==> config.mk <==
export PLATFORM = asap7
export DESIGN_NAME = adder_share_arbiter
export DESIGN_NICKNAME = d
export VERILOG_FILES = /design/src/rtl/adder_share_arbiter.sv
export SDC_FILE = /design/constraint.sdc
export NUM_CORES = 1
export LEC_CHECK = 0
export BUFFER_PORTS_ARGS = -buffer_cell BUFx4_ASAP7_75t_R
export CAP_MARGIN = 20
export CORE_ASPECT_RATIO = 0.9
export CORE_UTILIZATION = 35
export CORNER = WC
export CTS_BUF_LIST = BUFx8_ASAP7_75t_R BUFx16f_ASAP7_75t_R
export CTS_CLUSTER_SIZE = 10
export DETAILED_ROUTE_END_ITERATION = 6
export HOLD_SLACK_MARGIN = 12.0
export PLACE_DENSITY = 0.59
export SYNTH_ARGS = -nofsm -noshare
export SYNTH_HDL_FRONTEND = slang
export SYNTH_SLANG_ARGS = --single-unit
==> constraint.sdc <==
# times in ps, capacitances in fF
create_clock -name CLK -period 501 [get_ports CLK]
set_clock_uncertainty 20 [all_clocks]
set_input_delay 25.05 -clock CLK [delete_from_list [all_inputs] [get_ports CLK]]
set_output_delay 25.05 -clock CLK [all_outputs]
set_load 1 [all_outputs]
==> src/rtl/adder_share_arbiter.sv <==
// rtl/adder_share_arbiter.sv - round-robin shared 5-bit adder (optional OVF via ADDER_CARRY_FLAG_EN)

module adder5_ripple (
    input  logic [4:0] a,
    input  logic [4:0] b,
    input  logic       ci,
    output logic [4:0] s,
    output logic       co
);
    logic [5:0] c;

    always_comb begin
        c    = '0;
        s    = '0;
        c[0] = ci;
        for (int i = 0; i < 5; i++) begin
            s[i]     = a[i] ^ b[i] ^ c[i];
            c[i + 1] = (a[i] & b[i]) | (c[i] & (a[i] ^ b[i]));
        end
        co = c[5];
    end
endmodule

module adder_share_arbiter #(
    parameter int NREQ  = 3,
    parameter int PTR_W = 3
) (
    input  logic                CLK,
    input  logic                RESET_N,
    input  logic [NREQ-1:0]     REQ,
    input  logic [5*NREQ-1:0]   OPA,
    input  logic [5*NREQ-1:0]   OPB,
    output logic [NREQ-1:0]     GNT,
    output logic                DONE,
    output logic [4:0]          RESULT,
    output logic                BUSY
`ifdef ADDER_CARRY_FLAG_EN
    ,
    output logic                OVF
`endif
);
    typedef enum logic [1:0] {
        S_IDLE,
        S_ADD,
        S_RESP
    } state_t;

    state_t            state_q, state_d;
    logic [NREQ-1:0]   gnt_q, gnt_d;
    logic [PTR_W-1:0]  ptr_q, ptr_d;
    logic [4:0]        opa_q, opa_d;
    logic [4:0]        opb_q, opb_d;
    logic [4:0]        result_q, result_d;
    logic              win_found;
    logic [4:0]        adder_sum;
    logic              adder_co;

    adder5_ripple u_adder (
        .a  (opa_q),
        .b  (opb_q),
        .ci (1'b0),
        .s  (adder_sum),
        .co (adder_co)
    );

`ifdef ADDER_CARRY_FLAG_EN
    logic ovf_q, ovf_d;
    assign OVF = ovf_q;
`else
    logic adder_co_unused;
    assign adder_co_unused = adder_co;
`endif

    always_comb begin
        state_d   = state_q;
        gnt_d     = gnt_q;
        ptr_d     = ptr_q;
        opa_d     = opa_q;
        opb_d     = opb_q;
        result_d  = result_q;
        win_found = 1'b0;
`ifdef ADDER_CARRY_FLAG_EN
        ovf_d     = ovf_q;
`endif
        case (state_q)
            S_IDLE: begin
                gnt_d = '0;
                // Distance k from the pointer sets priority; wrap is ptr+k-NREQ.
                for (int k = 1; k <= NREQ; k++) begin
                    for (int j = 0; j < NREQ; j++) begin
                        if (!win_found && REQ[j] &&
                            ((int'(ptr_q) + k == j) || (int'(ptr_q) + k == j + NREQ))) begin
                            win_found = 1'b1;
                            gnt_d[j]  = 1'b1;
                            ptr_d     = PTR_W'(j);
                            opa_d     = OPA[5*j +: 5];
                            opb_d     = OPB[5*j +: 5];
                        end
                    end
                end
                if (win_found) begin
                    state_d = S_ADD;
                end
            end
            S_ADD: begin
                result_d = adder_sum;
`ifdef ADDER_CARRY_FLAG_EN
                ovf_d    = adder_co;
`endif
                state_d  = S_RESP;
            end
            S_RESP: begin
                gnt_d   = '0;
                state_d = S_IDLE;
            end
            default: begin
                gnt_d   = '0;
                state_d = S_IDLE;
            end
        endcase
    end

    always_ff @(posedge CLK) begin
        if (!RESET_N) begin
            state_q  <= S_IDLE;
            gnt_q    <= '0;
            ptr_q    <= PTR_W'(NREQ - 1);
            opa_q    <= '0;
            opb_q    <= '0;
            result_q <= '0;
`ifdef ADDER_CARRY_FLAG_EN
            ovf_q    <= 1'b0;
`endif
        end else begin
            state_q  <= state_d;
            gnt_q    <= gnt_d;
            ptr_q    <= ptr_d;
            opa_q    <= opa_d;
            opb_q    <= opb_d;
            result_q <= result_d;
`ifdef ADDER_CARRY_FLAG_EN
            ovf_q    <= ovf_d;
`endif
        end
    end

    assign GNT    = gnt_q;
    assign DONE   = (state_q == S_RESP);
    assign BUSY   = (state_q != S_IDLE);
    assign RESULT = result_q;
endmodule

==> results.toml <==
[routing]
ant_nets = 0
avgViaCountPerCell = 6.35
dr.pass1.iters = 2
routed_wl_um = 521
drc = 0
wl_m2_um = 228
wl_per_cell_um = 1.60
vias = 2063
dr_wl_m3_um = 221
drt_iter0_markers = 76
wl_m4_um = 50

[power_and_ir_drop]
leakage_nw = 371
peakVddDrop_mv = 1.21
seq_power_share = 0.366
p_int_mw = 0.104
clockPowerShare = 0.200
p_sw_frac = 0.307
power_density_nw_per_um2 = 4820
p_sw_mw = 0.0461
p_comb_frac = 0.434
power.total_mw = 0.150

[synthesis]
syn_nets = 271
synth_comb_area_leader = "compound AO/OA/AOI/OAI gates"
synth.top_cell.area_share = 0.248
synthSimpleGateAreaFrac = 0.247
synth_xor_area_frac = 0.0248
synthFlopType = "DFFHQNx1"
ys_seq_elements = 22
async_reset_ff_frac = 0
synthTopCellsByArea = "DFFHQNx1 (25%), AO32x1 (8.1%), OA21x2 (7.1%)"
synth_area_leader_cell = "DFFHQNx1"
synthTopCellsByCount = "INVx1 (37), DFFHQNx1 (22), OR3x1 (21)"
synth_area_per_cell_um2 = 0.111
synth_compound_area_frac = 0.314
syn_inst = 233
synth_seq_area_share = 0.248
synth.most_common_cell = "INVx1"
yosys.area_share.adder = 0.0237
netlist_area_um2 = 25.8
synth_cell_type_count = 33
ys_warn_count = 1

[placed_design]
port_buffers = 44
gp_congestion = 0.506
post-place-ws_ps = 26.5
place_hpwl_um = 424
place_area_um2 = 30.5

[global_route]
track_usage = 0.0577
grt_start_max_net_pins = 24
first_global_vias = 1949
grt-ovfl-total = 0
grt_pass1_wl_um = 864

[clock_network]
cts-root-buf = "BUFx8"
numCtsBuffers = 3
cts_tree = "built"
clock_latency_ps = 65
cts_setup_buffers = 0
htree_levels = 1
clock_path_buffers = 2
path_clk_slew_ps = 25
cts.sinks = 22

[timing]
rsz0062_at_grt = "false"
layout_min_cycle_time_ps = 483
tightest_slew_ps = 142
maxSlewViolCount = 0
hold_viol_final = 0
setup_viol = 0
relSlewSlack = 0.556
fin_crit_sh = 0.963
setup_ws_ps = 18.5
fin_tns_setup_ps = 0
fmax_ghz = 2.07

[floorplan]
dieHeight_um = 10.2
dieArea_um2 = 112
io_pins = 45
initial_core_util = 0.366
coreArea_um2 = 70.6
die_x_um = 11.1
rows = 29

[layout]
area_delta_synth_final_pct = 20.8
diodes = 0
drive_above_1_share = 0.412
nFillCells = 384
utilization = 0.442
fin_area_um2 = 31.2
nNetsFinal = 306

[critical_path]
criticalPathCategory = "flip-flop to flip-flop"
required_ps = 542
cp-start-kind = "flip-flop"
critPathMaxFanout = 17
crit_path_end_kind = "flip-flop"
crit_arrival_ps = 523

[job]
cap_violations = 0

[outcome]
status = "finished, final reports clean"

[worst_hold_path]
hold_class = "primary input to flip-flop"
==> worst paths after layout <==
kind                            startpoint       end  slack, ps  cells past startpoint
worst max register to register    ptr_q[0]  opb_q[3]         18                      6
worst max-delay path              ptr_q[0]  opb_q[3]         18                      6
worst min register to register      GNT[0]    GNT[0]         76                      2
worst min-delay path               OPB[11]  opb_q[1]         16                      3
==> cell families (layout without fill, tap and decap cells) <==
| group | Yosys count | in the layout |
|---|---|---|
| compound gates | 73 | 73 |
| xor+xnor | 4 | 4 |
| fa+ha+maj | 3 | 3 |
| buf+inv | 59 | 93 |
| flops | 22 | 22 |
| simple gates | 72 | 72 |
==> sequential cells by signal, summed over array words and instances, names as in the netlist <==
| name | flops |
|---|---|
| state_q | 2 |
| GNT | 3 |
| ptr_q | 2 |
| opa_q | 5 |
| opb_q | 5 |
| RESULT | 5 |
==> power by group through the flow <==
stage | sequential [mW] | clock [mW] | combinational (mW)
after detailed placement | 0.0565 | 0 | 0.0650
after CTS | 0.0551 | 0.0304 | 0.0654
after global routing | 0.0555 | 0.0319 | 0.0688
after floorplan | 0.0552 | 0 | 0.0551
after global placement | 0.0563 | 0 | 0.0654
final | 0.0550 | 0.0302 | 0.0652
==> repair_timing <==
action                                  4_1_cts  5_1_grt
hold endpoints to repair                      6        0
hold buffers                                  1        0
endpoints found under the setup margin        0        0
gates resized for setup                       0        0
==> cell usage in the layout, fill, tap and decap left out, types with 2 or more instances in the layout <==
master and instances:
BUFx4 44, XNOR2x2 3, BUFx2 6, AO21x1 17, AOI21x1 3, AND4x1 2, FAx1 3, BUFx8 3
OR3x1 21, AO22x1 2, NAND2x1 14, AOI211x1 2, OR2x2 11, AND2x2 9, DFFHQNx1 22, OA211x2 7
INVx1 37, OA21x2 18, NOR2x1 5, AO22x2 2, AND3x1 7, AO32x1 18
==> metrics by stage <==
| stage | std cells | hold slack [ps] |
|---|---|---|
| 6_report | 325 | 16.1 |
| 5_1_grt | 325 | 14.9 |
| 4_1_cts | 325 | 16.0 |
| 3_5_place_dp | 320 | 77.5 |
| 3_3_place_gp | 320 | 75.5 |
| 2_1_floorplan | 233 | 47.5 |
==> layer usage <==
metal | GRT usage | part of all wire | vias up
M1 | - | - | 864
M3 | 0.111 | 0.42 | 126
M7 | 0 | 0 | -
M4 | 0.0173 | 0.096 | 19
M2 | 0.133 | 0.44 | 1054
M5 | 0.0196 | 0.040 | 0
M6 | 0 | 0 | 0
==> cell type report <==
| type | instances | area (um^2) | area share |
|---|---|---|---|
| inverters | 39 | 1.82 | 0.0584 |
| well taps | 58 | 1.69 | 0.0542 |
| flip-flops and latches | 22 | 6.42 | 0.206 |
| multi-input cells | 152 | 15.8 | 0.505 |
| repair buffers | 50 | 4.93 | 0.158 |
| clock buffers | 3 | 0.525 | 0.0168 |
| clock inverters | 1 | 0.0729 | 0.00234 |
==> worst max-delay path: stages (launching register included) <==
cell,delay (ps)
DFFHQNx1,112
INVx1,50
AND2x2,45
OR4x2,109
OA21x2,56
AO32x1,43
AO22x2,40
Power figures use the tool's default switching activity.
